File: src/rtl/frontier_sched.sv
// Front-end for the Dijkstra frontier queue: round-robin push arbitration into a
// single write slot, plus a pop sequencer that drains pending pushes before reading.
module frontier_sched #(
  parameter int W_D       = 32,
  parameter int NUM_PORTS = 4,
  parameter int W_CNT     = 32
) (
  input  logic                     CLK,
  input  logic                     RST,
  input  logic                     clear,
  input  logic [NUM_PORTS-1:0]     wr_valid,
  output logic [NUM_PORTS-1:0]     wr_ready,
  input  logic [NUM_PORTS*W_D-1:0] wr_node_addr,
  input  logic [NUM_PORTS*W_D-1:0] wr_cost,
  input  logic                     pop_req,
  output logic                     pop_busy,
  output logic                     pop_valid,
  output logic [W_D-1:0]           pop_node_addr,
  output logic [W_D-1:0]           pop_cost,
  output logic                     pop_empty,
  output logic                     fe_write_valid,
  input  logic                     fe_write_ready,
  output logic [W_D-1:0]           fe_write_node_addr,
  output logic [W_D-1:0]           fe_write_cost,
  output logic                     fe_read_req_valid,
  input  logic                     fe_read_req_ready,
  input  logic                     fe_read_data_valid,
  input  logic [W_D-1:0]           fe_read_node_addr,
  input  logic [W_D-1:0]           fe_read_cost,
  input  logic                     fe_read_empty,
  output logic [W_CNT-1:0]         push_count,
  output logic [W_CNT-1:0]         pop_count
);

  localparam int PW = (NUM_PORTS > 1) ? $clog2(NUM_PORTS) : 1;

  typedef enum logic [1:0] {IDLE, DRAIN, REQ, WAIT} state_t;

  state_t        state;
  logic [PW-1:0] rr_ptr;
  logic [PW-1:0] win_idx;
  logic [PW-1:0] cand;
  logic          any_grant;
  logic          slot_free;
  logic          grant_en;
  logic [1:0]    settle;
  int            scan;

  assign slot_free = !fe_write_valid || fe_write_ready;
  assign grant_en  = slot_free && (state == IDLE);
  assign pop_busy  = (state != IDLE);

  // Round-robin scan starting at rr_ptr; first valid requester wins.
  always_comb begin
    wr_ready  = '0;
    win_idx   = '0;
    any_grant = 1'b0;
    scan      = 0;
    cand      = '0;
    for (int k = 0; k < NUM_PORTS; k++) begin
      scan = int'(rr_ptr) + k;
      if (scan >= NUM_PORTS) scan = scan - NUM_PORTS;
      cand = PW'(scan);
      if (grant_en && !any_grant && wr_valid[cand]) begin
        any_grant = 1'b1;
        win_idx   = cand;
      end
    end
    if (any_grant) wr_ready[win_idx] = 1'b1;
  end

  // Write slot and arbitration pointer
  always_ff @(posedge CLK) begin
    if (RST) begin
      fe_write_valid     <= 1'b0;
      fe_write_node_addr <= '0;
      fe_write_cost      <= '0;
      rr_ptr             <= '0;
    end else begin
      if (slot_free) fe_write_valid <= any_grant;
      if (any_grant) begin
        fe_write_node_addr <= wr_node_addr[int'(win_idx)*W_D +: W_D];
        fe_write_cost      <= wr_cost[int'(win_idx)*W_D +: W_D];
        rr_ptr             <= (win_idx == PW'(NUM_PORTS-1)) ? '0 : win_idx + 1'b1;
      end
      if (clear) rr_ptr <= '0;
    end
  end

  // Statistics
  always_ff @(posedge CLK) begin
    if (RST || clear) begin
      push_count <= '0;
      pop_count  <= '0;
    end else begin
      if (fe_write_valid && fe_write_ready) push_count <= push_count + 1'b1;
      if (pop_valid && !pop_empty)          pop_count  <= pop_count + 1'b1;
    end
  end

  // Pop sequencer; DRAIN waits for an empty slot plus two settle cycles
  always_ff @(posedge CLK) begin
    if (RST) begin
      state             <= IDLE;
      settle            <= '0;
      fe_read_req_valid <= 1'b0;
      pop_valid         <= 1'b0;
      pop_empty         <= 1'b0;
      pop_node_addr     <= '0;
      pop_cost          <= '0;
    end else begin
      pop_valid <= 1'b0;
      pop_empty <= 1'b0;
      case (state)
        IDLE: begin
          if (pop_req) begin
            state  <= DRAIN;
            settle <= '0;
          end
        end
        DRAIN: begin
          if (fe_write_valid) begin
            settle <= '0;
          end else if (settle != 2'd2) begin
            settle <= settle + 1'b1;
          end else if (fe_read_empty) begin
            pop_valid     <= 1'b1;
            pop_empty     <= 1'b1;
            pop_node_addr <= '0;
            pop_cost      <= '0;
            state         <= IDLE;
          end else begin
            fe_read_req_valid <= 1'b1;
            state             <= REQ;
          end
        end
        REQ: begin
          if (fe_read_empty) begin
            fe_read_req_valid <= 1'b0;
            pop_valid         <= 1'b1;
            pop_empty         <= 1'b1;
            pop_node_addr     <= '0;
            pop_cost          <= '0;
            state             <= IDLE;
          end else if (fe_read_req_ready) begin
            fe_read_req_valid <= 1'b0;
            state             <= WAIT;
          end
        end
        WAIT: begin
          if (fe_read_data_valid) begin
            pop_valid     <= 1'b1;
            pop_node_addr <= fe_read_node_addr;
            pop_cost      <= fe_read_cost;
            state         <= IDLE;
          end
        end
        default: state <= IDLE;
      endcase
    end
  end

endmodule

File: config.mk
export PLATFORM = asap7
export DESIGN_NAME = frontier_sched
export DESIGN_NICKNAME = d
export VERILOG_FILES = /design/src/rtl/frontier_sched.sv
export SDC_FILE = /design/constraint.sdc
export NUM_CORES = 1
export LEC_CHECK = 0
export BUFFER_PORTS_ARGS = -buffer_cell BUFx4_ASAP7_75t_R
export CORE_MARGIN = 1
export CORE_UTILIZATION = 45
export CORNER = BC
export DETAILED_ROUTE_END_ITERATION = 12
export GPL_ROUTABILITY_DRIVEN = 1
export PLACE_DENSITY = 0.75
export SETUP_SLACK_MARGIN = 15.0
export SLEW_MARGIN = 25
export SYNTH_ARGS = -nofsm -noshare
export SYNTH_HDL_FRONTEND = slang
export SYNTH_SLANG_ARGS = --single-unit
File: constraint.sdc
# times in ps, capacitances in fF
create_clock -name CLK -period 240 [get_ports CLK]
set_input_delay 24 -clock CLK [delete_from_list [all_inputs] [get_ports CLK]]
set_output_delay 24 -clock CLK [all_outputs]
set_load 1 [all_outputs]
* Word-level counts from Yosys, hierarchy flattened
Index checks and enable logic that the tools add are counted.
** Storage, ports and cells
- Output and inout bits :: 201
- Flip-flop bits (word level) :: 202
- Logic and storage cells :: 134
- Bits of input ports :: 332
** Operators by class
- Shift-type cells :: 2
- Magnitude comparators :: 10
- Equality and inequality tests :: 12
- Reductions and logical operators :: 28
- Add/sub/neg operators :: 11
- Multiplexer cells :: 58
** Operator list (count)
- two-way mux 32 bit :: 8
- indexed part select 128 x 8 -> 32 bit :: 2
- case mux 32 bit (3 select lines) :: 2
- adder 32 x 1 -> 32 bit (second input constant) :: 2
- two-way mux 2 bit :: 19
- two-way mux 1 bit :: 18
- less-than comparator 2 x 3 -> 1 bit (second input constant) :: 5
- inequality test 2 bit (second input constant) :: 6
- logical AND 1 bit :: 11
- AND reduction 5 bit :: 2
- greater-or-equal comparator 3 bit (second input constant) :: 3
- binary-select mux 1 bit (select 2 bit) :: 4
- case mux 2 bit (4 select lines) :: 1
- subtractor 2 x 1 -> 2 bit (second input constant) :: 4
- adder 2 x 2 -> 3 bit (second input constant) :: 2
- == test 2 bit (second input constant) :: 3
- inequality test 3 bit (second input constant) :: 2
- nonzero test 2 bit :: 3
- logical NOT 1 bit :: 5
- adder 2 x 1 -> 2 bit (second input constant) :: 2
- two-way mux 4 bit :: 1
- case mux 1 bit (2 select lines) :: 2
- case mux 2 bit (2 select lines) :: 1
- AND reduction 4 bit :: 1
- other kinds (11) :: 12

* Logic depth before layout (Yosys ltp)
Gate-level depths: netlist of run 1.
- Word-level depth :: 23
- Gate-level depth with buffers :: 12
- Gate-level depth less buffers :: 7

* Worst setup path after synthesis of run 1
Ideal clock, no wire load.
- Path type :: register to output
- Start :: register rr_ptr[1]
- End :: output port wr_ready[0]
- Required time :: 216.0 ps
- Cell stages (with the launch flop) :: 12
- Path slack :: -25.0 ps
- Path buffers :: 4
- Arrival :: 241.0 ps
- Cell sequence :: DFFHQNx1 -> BUFx3 -> XOR2x2 -> OA211x2 -> OA211x2 -> AND4x1 -> OR2x2 -> BUFx3 -> NOR2x1 -> BUFx3 -> BUFx6f -> AND2x2
** Between the ends
- Cells in the longest elaborated chain, start to end :: 23
- Elaborated cells between the ends (all ways) :: 47
- Those cells by class :: add/sub (7); order compare (6); mux (23); reduce/logical (11)
** RTL lines
- start, declared :: line 40 : logic [PW-1:0] rr_ptr;
- start signal, assigned :: line 84 : rr_ptr <= (win_idx == PW'(NUM_PORTS-1)) ? '0 : win_idx + 1'b1;
- greater-or-equal comparator 2 x 3 -> 1 bit or subtractor 2 x 1 -> 2 bit (tied branches) :: line 62 : if (scan >= NUM_PORTS) scan = scan - NUM_PORTS;
- two-way mux 2 bit :: line 62
- binary-select mux 1 bit (select 2 bit) :: line 64 : if (grant_en && !any_grant && wr_valid[cand]) begin
- two-way mux 1 bit (not written as such) :: line 64
- logical AND 1 bit :: line 64
- two-way mux 1 bit :: line 64
- logical NOT 1 bit :: line 64
- logical AND 1 bit (2 in a row) :: line 64
- (+5 left out)
- logical NOT 1 bit :: line 64
- logical AND 1 bit (2 in a row) :: line 64
- two-way mux 2 bit :: line 64
- less-than comparator 2 x 3 -> 1 bit (not written as such) or greater-or-equal comparator 2 x 1 -> 1 bit (tied branches) :: line 69 : if (any_grant) wr_ready[win_idx] = 1'b1;
- logical AND 1 bit (not written as such) :: line 69
- two-way mux 1 bit (not written as such) :: line 69
- demux 1 bit (select 2 bit) :: line 69
- two-way mux 4 bit * :: line 69
- end, declared :: line 12 : output logic [NUM_PORTS-1:0] wr_ready,
Mark *: on every way between the ends. The rest lies on a longest branch, timed or not. The select of a mux whose other input is x is not followed.

* Worst setup path after layout of run 1
- Start :: register rr_ptr[0]
- End :: output port wr_ready[0]
Same word-level chain as after synthesis.

==> results of run 1 <==
-- through the flow --
step	TNS [ps]	area (µm²)
after detailed placement	-1990	283.6
after global placement	-1711	283.6
after global routing	-3490	313.3
after floorplan	-741.9	226.0
after CTS	-2816	305.9
final	-3017	313.3
-- report_power, final --
group | leakage, nW | switching, mW | internal [mW] | total [mW]
Sequential | 33.1 | 0.0609 | 1.43 | 1.49
Clock | 4.85 | 0.489 | 0.551 | 1.04
Combinational | 165 | 1.18 | 1.44 | 2.62
-- path summary, 6_finish.rpt --
path,endpoint,startpoint,depth (start not counted),slack [ps]
min,pop_cost[28]$_SDFFE_PP0P_,fe_read_cost[28],4,2
min reg2reg,pop_node_addr[6]$_SDFFE_PP0P_,pop_node_addr[6]$_SDFFE_PP0P_,2,46
max,wr_ready[0],rr_ptr[0]$_SDFFE_PP0P_,10,-72
max reg2reg,fe_write_cost[1]$_SDFFE_PP0P_,rr_ptr[0]$_SDFFE_PP0P_,11,-47
-- flip-flops by register name, indices dropped and copies added, names as in the netlist, 2 cells and up --
name / count
fe_write_node_addr: 32
pop_node_addr: 32
push_count: 32
settle: 2
fe_write_cost: 32
pop_cost: 32
pop_count: 32
state: 2
rr_ptr: 2
-- logic make-up after synthesis --
family	share of synthesized area
DFF	0.2614
buffers and inverters	0.1601
and+or+nand+nor	0.1331
AOI/OAI and AO/OA	0.4237
xor gates and xnor gates	0.02174
-- Yosys cell counts (all sizes together) (20+ instances only) --
master,n
OA211,140
AND2,36
INV,468
BUF,190
AOI221,65
AO21,202
AO32,64
NAND2,160
XNOR2,29
AND3,39
DFFHQN,202
OR3,37
OR2,20
AO221,256
-- per-layer routing --
layer  up-vias  global-route usage  wire, µm
M3        2201              0.2876      3598
M2       11962              0.2995      2321
M7           -                   0         0
M5           0             0.04024       383
M6           0                   0         0
M1        8503                   -         -
M4         367             0.05496      1242
-- worst max-delay path: stages, from the launching register on --
cell and delay [ps]:
DFFHQNx2 44, BUFx3 16, BUFx6f 16, NAND2x2 7, OA211x2 32, OA211x2 27
AOI21x1 11, BUFx6f 13, OA22x2 22, AND2x2 19, BUFx6f 12
-- layout make-up --
| cell class | instances | area, µm² |
|---|---|---|
| clock inverters | 3 | 0.3353 |
| repair buffers | 881 | 92.52 |
| fillers | 2389 | 180.4 |
| clock buffers | 17 | 4.636 |
| inverters | 468 | 20.60 |
| multi-input cells | 1120 | 131.5 |
| well taps | 164 | 4.782 |
| flip-flops and latches | 202 | 58.92 |
-- what timing repair did --
item	CTS	global route
hold buffers	134	9
gates cloned	22	20
setup buffers	16	19
endpoints found under the hold margin	71	9
gates resized for setup	94	73
setup endpoints to repair	159	169
pin swaps	75	97
==> out/results.ini, run 1 <==
[timing]
slew_headroom = 0.5097
final.setup_skew_ps = 5.859
finalMaxSlewViolations = 0
rsz0062_at_grt = yes
hold_viol_final = 0
setup_violations = 87
setup_ws_ps = -71.72
finalCritPeriodShare = 1.299
period_needed_ps = 311.7
hold_ws_ps = 2.230
max_freq_mhz = 3208
tightest_slew_ps = 156.9

[floorplanning]
core-area_um2 = 493.8
die_area_um2 = 594.3
row_count = 82
chipHeight_um = 24.38
pin_count = 533
die_w_um = 24.38
initial_core_util = 0.4564

[grt]
grt_pass1_wl_um = 10760
grt_pass1_vias = 20527
grt-ovfl-total = 0
grt_max_degree = 82
gr-usage-all-layers = 0.1400

[synthesis]
synthDominantCellAreaShare = 0.2614
ys.flop_type = DFFHQNx1
syn_area_um2 = 225.4
netlist_instances = 1977
seq_area_frac_synth = 0.2614
syn_avg_cell_area_um2 = 0.1140
yosysWarnings = 1
ys_ff_latch = 202
synth_largest_area_cell = DFFHQNx1
synth_nets = 2309
ys_types = 36
synth.area.top_cells = DFFHQNx1, AO221x1, INVx1
synthArstFlopShare = 0

[clock_tree]
h-tree-depth = 1
clkSinkCount = 202
cts_tree = built
clkTransAtPathRegs_ps = 16
cts-buffers-inserted = 13
cts.path.max_buffers = 3
cts_root_buffer = BUFx8
clock_latency_ps = 62

[route]
drcViolationCount = 0
drtAntennaViolNets = 0
via_count = 23033
drt-initial-drc-count = 722
vias_per_cell = 8.068
wl_per_cell_um = 2.643
dr.pass1.iters = 4
drt-total-wl_um = 7545

[placed_design]
dpl.hpwl_um = 5156
pre_cts_slack_ps = -30.50
gp_congestion = 0.5938
io_buffers = 532
dp.cells = 2615

[power_and_ir_drop]
p_leak_nw = 202.8
irDropWorstVdd_mv = 7.224
p_per_area_nw_per_um2 = 16460
fin_total_pwr_mw = 5.157

[min_path]
hold_class = input pin to register

[layout]
fin_util = 0.6346
syn_to_final_growth_pct = 39.04
final_nets = 3018
layout_commonest_cell = BUFx4
mostFrequentLayoutCells = BUFx4, INVx1, AO221x1
diodes = 0
final_cells = 2855
drive_gt1_frac = 0.4266

[status]
status = complete, but fails checks
violations = setup timing

[critical_path]
worstSetupEndpointType = output pin
required_ps = 216
cp_max_fo = 7
cp.arrival_ps = 288
start_kind = register
crit_type = register to output pin

[flow_run]
maxCapViolations = 0

Power figures use the tool's default switching activity.
==> inputs of run 2 (changes only) <==
--- a/config.mk
+++ b/config.mk
@@ -11,7 +11,7 @@
 export CORNER = BC
 export DETAILED_ROUTE_END_ITERATION = 12
 export GPL_ROUTABILITY_DRIVEN = 1
-export PLACE_DENSITY = 0.75
+export PLACE_DENSITY = 0.72
 export SETUP_SLACK_MARGIN = 15.0
 export SLEW_MARGIN = 25
 export SYNTH_ARGS = -nofsm -noshare
==> constraint.sdc (replaced) <==
# times in ps, capacitances in fF
create_clock -name CLK -period 330 [get_ports CLK]
set_input_delay 33 -clock CLK [delete_from_list [all_inputs] [get_ports CLK]]
set_output_delay 33 -clock CLK [all_outputs]
set_load 1 [all_outputs]
==> out/results.ini, run 2 (synthesis results as in run 1) <==
[status]
status = complete, no violations

[timing]
setup_violations = 0
fin_tns_setup_ps = 0
setup_ws_ps = 0.7503
period_needed_ps = 329.2
tightest_slew_ps = 244.3
slew_headroom = 0.2365
final.setup_skew_ps = 6.183
finalCritPeriodShare = 0.9977
rsz0062_at_grt = yes
hold_viol_final = 0
hold_ws_ps = 4.967
finalMaxSlewViolations = 0
max_freq_mhz = 3037

[floorplanning]
row_count = 82
die_w_um = 24.38
pin_count = 533
initial_core_util = 0.4564
core-area_um2 = 493.8
chipHeight_um = 24.38
die_area_um2 = 594.3

[placed_design]
gp_congestion = 0.5820
dpl.hpwl_um = 4833
pre_cts_slack_ps = 24.99
dp.cells = 2519
placed_cell_area_um2 = 273.1
io_buffers = 532

[grt]
busiest_layer = M2
use_m3 = 0.2680
grt_max_degree = 129
grtUsagem2 = 0.2868
grt_pass1_wl_um = 10310
grt_pass1_vias = 19718
grtUsagem4 = 0.05989
gr-usage-all-layers = 0.1338
grt-ovfl-total = 0

[route]
wl_per_cell_um = 2.604
drcViolationCount = 0
via_count = 21838
dr.pass1.iters = 5
drt-total-wl_um = 6998
drtAntennaViolNets = 0
routed-wl-m3_um = 3267
wl_m2_um = 2145
wl_m4_um = 1213
vias_per_cell = 8.127
drt-initial-drc-count = 786

[power_and_ir_drop]
irDropWorstVdd_mv = 6.082
fin_total_pwr_mw = 3.498
p_leak_nw = 174.5
p_per_area_nw_per_um2 = 12030

[layout]
syn_to_final_growth_pct = 29.02
fillers = 2522
mostFrequentLayoutCells = BUFx4, INVx1, AO221x1
final_nets = 2849
diodes = 0
final_cell_area_um2 = 290.8
drive_gt1_frac = 0.3857
final_cells = 2687
fin_util = 0.5889
layout_commonest_cell = BUFx4

[critical_path]
max_stage_delay_ps = 53
path_delay_family = compound AO/OA/AOI/OAI gates
critPathBufInv = 4
cp_max_fo = 5
worstSetupEndpointType = output pin
path_common_cell = BUFx6f
cp_cell_sequence = BUFx6f, BUFx6f, AND2x4, AO211x2, OA211x2, AOI21x1, BUFx6f, OA22x2, NOR2x1, BUFx4f
cp_slowest_cell = DFFHQNx3
cp.arrival_ps = 296
crit_type = register to output pin
start_kind = register
required_ps = 297

[clock_tree]
cts-buffers-inserted = 13
clock_latency_ps = 64
h-tree-depth = 1
clkSinkCount = 202
cts_root_buffer = BUFx8
cts.path.max_buffers = 3
clkTransAtPathRegs_ps = 14
cts_tree = built

[min_path]
hold_class = input pin to register

[flow_run]
maxCapViolations = 0

==> run 2: changes by cell type in the layout (fill, tap and decap cells not counted), moves of 2 or more <==
cell	previous run	this run
AND3x4	2	0
BUFx12f	31	0
BUFx2	143	133
BUFx3	100	30
BUFx4f	7	3
BUFx6f	73	20
INVx1	464	467
INVx2	2	0
INVx3	2	0
NAND2x1	156	160
NAND2x2	4	0
==> run 2: worst reg2reg max path, delay by kind of cell, from the launching register on <==
family / cells / stage delay, ps
buf+inv: 4 / 95
compound gates: 4 / 121
flops: 1 / 53
simple gates: 2 / 26
==> run 2: layer usage <==
metal,share of wire,up-vias
M1,-,8159
M2,0.31,11145
M3,0.47,2188
M4,0.17,342
M5,0.053,4
M6,0,0
M7,0,-
==> run 2: power breakdown <==
group          total [mW]  internal [mW]  switching (mW)
Sequential           1.09           1.04          0.0468
Combinational        1.61          0.832           0.776
Clock               0.801          0.437           0.365
Total                3.50           2.31            1.19
==> run 2: repair_timing <==
item	in CTS	in global routing
endpoints found under the hold margin	68	0
setup buffers	11	3
resized for setup	13	4
endpoints found under the setup margin	14	42
cloned	1	1
pin swaps	9	4
hold buffers	130	0
==> run 2: area by class of cell <==
cell class | count | area (µm²) | area share
Clock buffer | 18 | 4.986 | 0.01715
Inverter | 468 | 20.54 | 0.07065
Sequential cell | 202 | 58.95 | 0.2027
Multi-Input combinational cell | 1117 | 130.8 | 0.4497
Tap cell | 164 | 4.782 | 0.01645
Timing Repair Buffer | 715 | 69.93 | 0.2405
Clock inverter | 3 | 0.8165 | 0.002808
==> run 2: worst paths after layout <==
check,start,end,slack [ps],depth (start not counted)
min reg2reg,pop_node_addr[5]$_SDFFE_PP0P_,pop_node_addr[5]$_SDFFE_PP0P_,46,2
min,fe_read_empty,pop_empty$_SDFF_PP0_,5,3
max,rr_ptr[0]$_SDFFE_PP0P_,wr_ready[1],0.8,10
max reg2reg,rr_ptr[0]$_SDFFE_PP0P_,fe_write_cost[17]$_SDFFE_PP0P_,20,10
==> inputs of run 3 (changes only) <==
==> constraint.sdc (replaced) <==
# times in ps, capacitances in fF
create_clock -name CLK -period 424 [get_ports CLK]
set_input_delay 42.4 -clock CLK [delete_from_list [all_inputs] [get_ports CLK]]
set_output_delay 42.4 -clock CLK [all_outputs]
set_load 1 [all_outputs]
==> out/results.ini, run 3 (synthesis results as in run 1) <==
[timing]
final.setup_skew_ps = 7.188
finalCritPeriodShare = 0.9330
hold_viol_final = 0
setup_violations = 0
tightest_slew_ps = 287.6
rsz0062_at_grt = no
slew_headroom = 0.1011
fin_tns_setup_ps = 0
period_needed_ps = 395.6
max_freq_mhz = 2528
finalMaxSlewViolations = 0
hold_ws_ps = 6.030

[power_and_ir_drop]
p_switching_mw = 0.9022
p_int_mw = 1.712
clkPwrFrac = 0.216
p_per_area_nw_per_um2 = 9260
p_sw_frac = 0.3451
power.share.combinational = 0.459
seqPwrFrac = 0.325
irDropWorstVdd_mv = 4.512
p_leak_nw = 167.8

[layout]
drive_gt1_frac = 0.3623
syn_to_final_growth_pct = 25.28
diodes = 0
layout_commonest_cell = BUFx4
final_nets = 2758
mostFrequentLayoutCells = BUFx4, INVx1, AO221x1
fillers = 2538

[clock_tree]
clkTransAtPathRegs_ps = 15
cts.path.max_buffers = 3
h-tree-depth = 1
clkSinkCount = 202
cts_tree = built
cts-buffers-inserted = 13
cts_setup_buffers = 0
cts_root_buffer = BUFx8
clock_latency_ps = 64

[floorplanning]
pin_count = 533
die_area_um2 = 594.3
core-area_um2 = 493.8
initial_core_util = 0.4564
row_count = 82
chipHeight_um = 24.38
die_w_um = 24.38

[critical_path]
cp.arrival_ps = 353
required_ps = 382
worstSetupStartpoint = rr_ptr[0]$_SDFFE_PP0P_
timing.rr.start = rr_ptr[0]$_SDFFE_PP0P_
worstSetupEndpointType = output pin
crit_type = register to output pin
start_kind = register
cp_max_fo = 31

[route]
via_count = 21289
vias_per_cell = 8.201
drt-initial-drc-count = 785
routed-wl-m3_um = 3064
drtAntennaViolNets = 0
dr.pass1.iters = 5
drt-total-wl_um = 6709
drcViolationCount = 0
wl_m2_um = 2061
wl_per_cell_um = 2.584
wl_m4_um = 1205

[grt]
grt_max_degree = 130
gr-usage-all-layers = 0.1283
grt-ovfl-total = 0
grt_pass1_vias = 19143
grt_pass1_wl_um = 9956

[placed_design]
io_buffers = 532
gp_congestion = 0.5846
dpl.hpwl_um = 4731

[status]
status = complete, no violations

[min_path]
hold_class = input pin to register
hold_start = fe_write_ready

[flow_run]
maxCapViolations = 0

-- run 3: area by class of cell --
cell class | count | area [µm²] | share of cell area
inverter | 468 | 20.54 | 0.07276
multi-input combinational | 1117 | 130.6 | 0.4626
clock buffer | 16 | 4.155 | 0.01472
timing repair buffer | 624 | 62.50 | 0.2214
tap | 164 | 4.782 | 0.01694
clock inverter | 5 | 0.8165 | 0.002892
sequential | 202 | 58.93 | 0.2087
-- run 3: repair_timing --
item / CTS / global route
resized for setup: 0 / 0
hold buffers: 65 / 0
endpoints found under the hold margin: 65 / 0
-- run 3: worst max-delay path, stage by stage (launching register included) --
cell and delay [ps]:
DFFHQNx3 82, XOR2x2 36, OA211x2 24, OA211x2 22
AND4x1 22, OR2x2 18, NOR2x2 34, AND2x2 28
BUFx4 19
-- run 3: per-stage QoR --
stage                     area, µm²  std cells  worst slack [ps]    util  total power, mW
after floorplan               225.4       1977             140.6       -            1.772
after global placement        272.0       2508             84.14  0.5508            2.030
after detailed placement      272.0       2508             81.83  0.5508            2.038
after CTS                     281.7       2594             19.18  0.5705            2.600
after global routing          282.3       2596             17.08  0.5718            2.688
final                         282.3       2596             28.40  0.5718            2.614
-- run 3: routing by layer --
layer | share of wire | GRT usage
M5 | 0.056 | 0.03797
M6 | 0.00060 | 0
M4 | 0.18 | 0.06146
M3 | 0.46 | 0.2525
M7 | 0 | 0
M2 | 0.31 | 0.2766
-- run 3: power by group through the flow --
stage / registers [mW] / clock network [mW] / logic (mW)
floorplan: 0.862 / 0 / 0.910
global placement: 0.874 / 0 / 1.16
detailed placement: 0.874 / 0 / 1.16
CTS: 0.851 / 0.569 / 1.18
global route: 0.852 / 0.591 / 1.24
finish: 0.850 / 0.564 / 1.20
-- run 3: worst paths after layout --
| kind | to | slack, ps | cells past startpoint |
|---|---|---|---|
| max | wr_ready[0] | 28 | 8 |
| min | fe_write_valid$_SDFFE_PP0P_ | 6 | 3 |
| max reg2reg | fe_write_cost[5]$_SDFFE_PP0P_ | 34 | 8 |
| min reg2reg | pop_cost[22]$_SDFFE_PP0P_ | 46 | 2 |
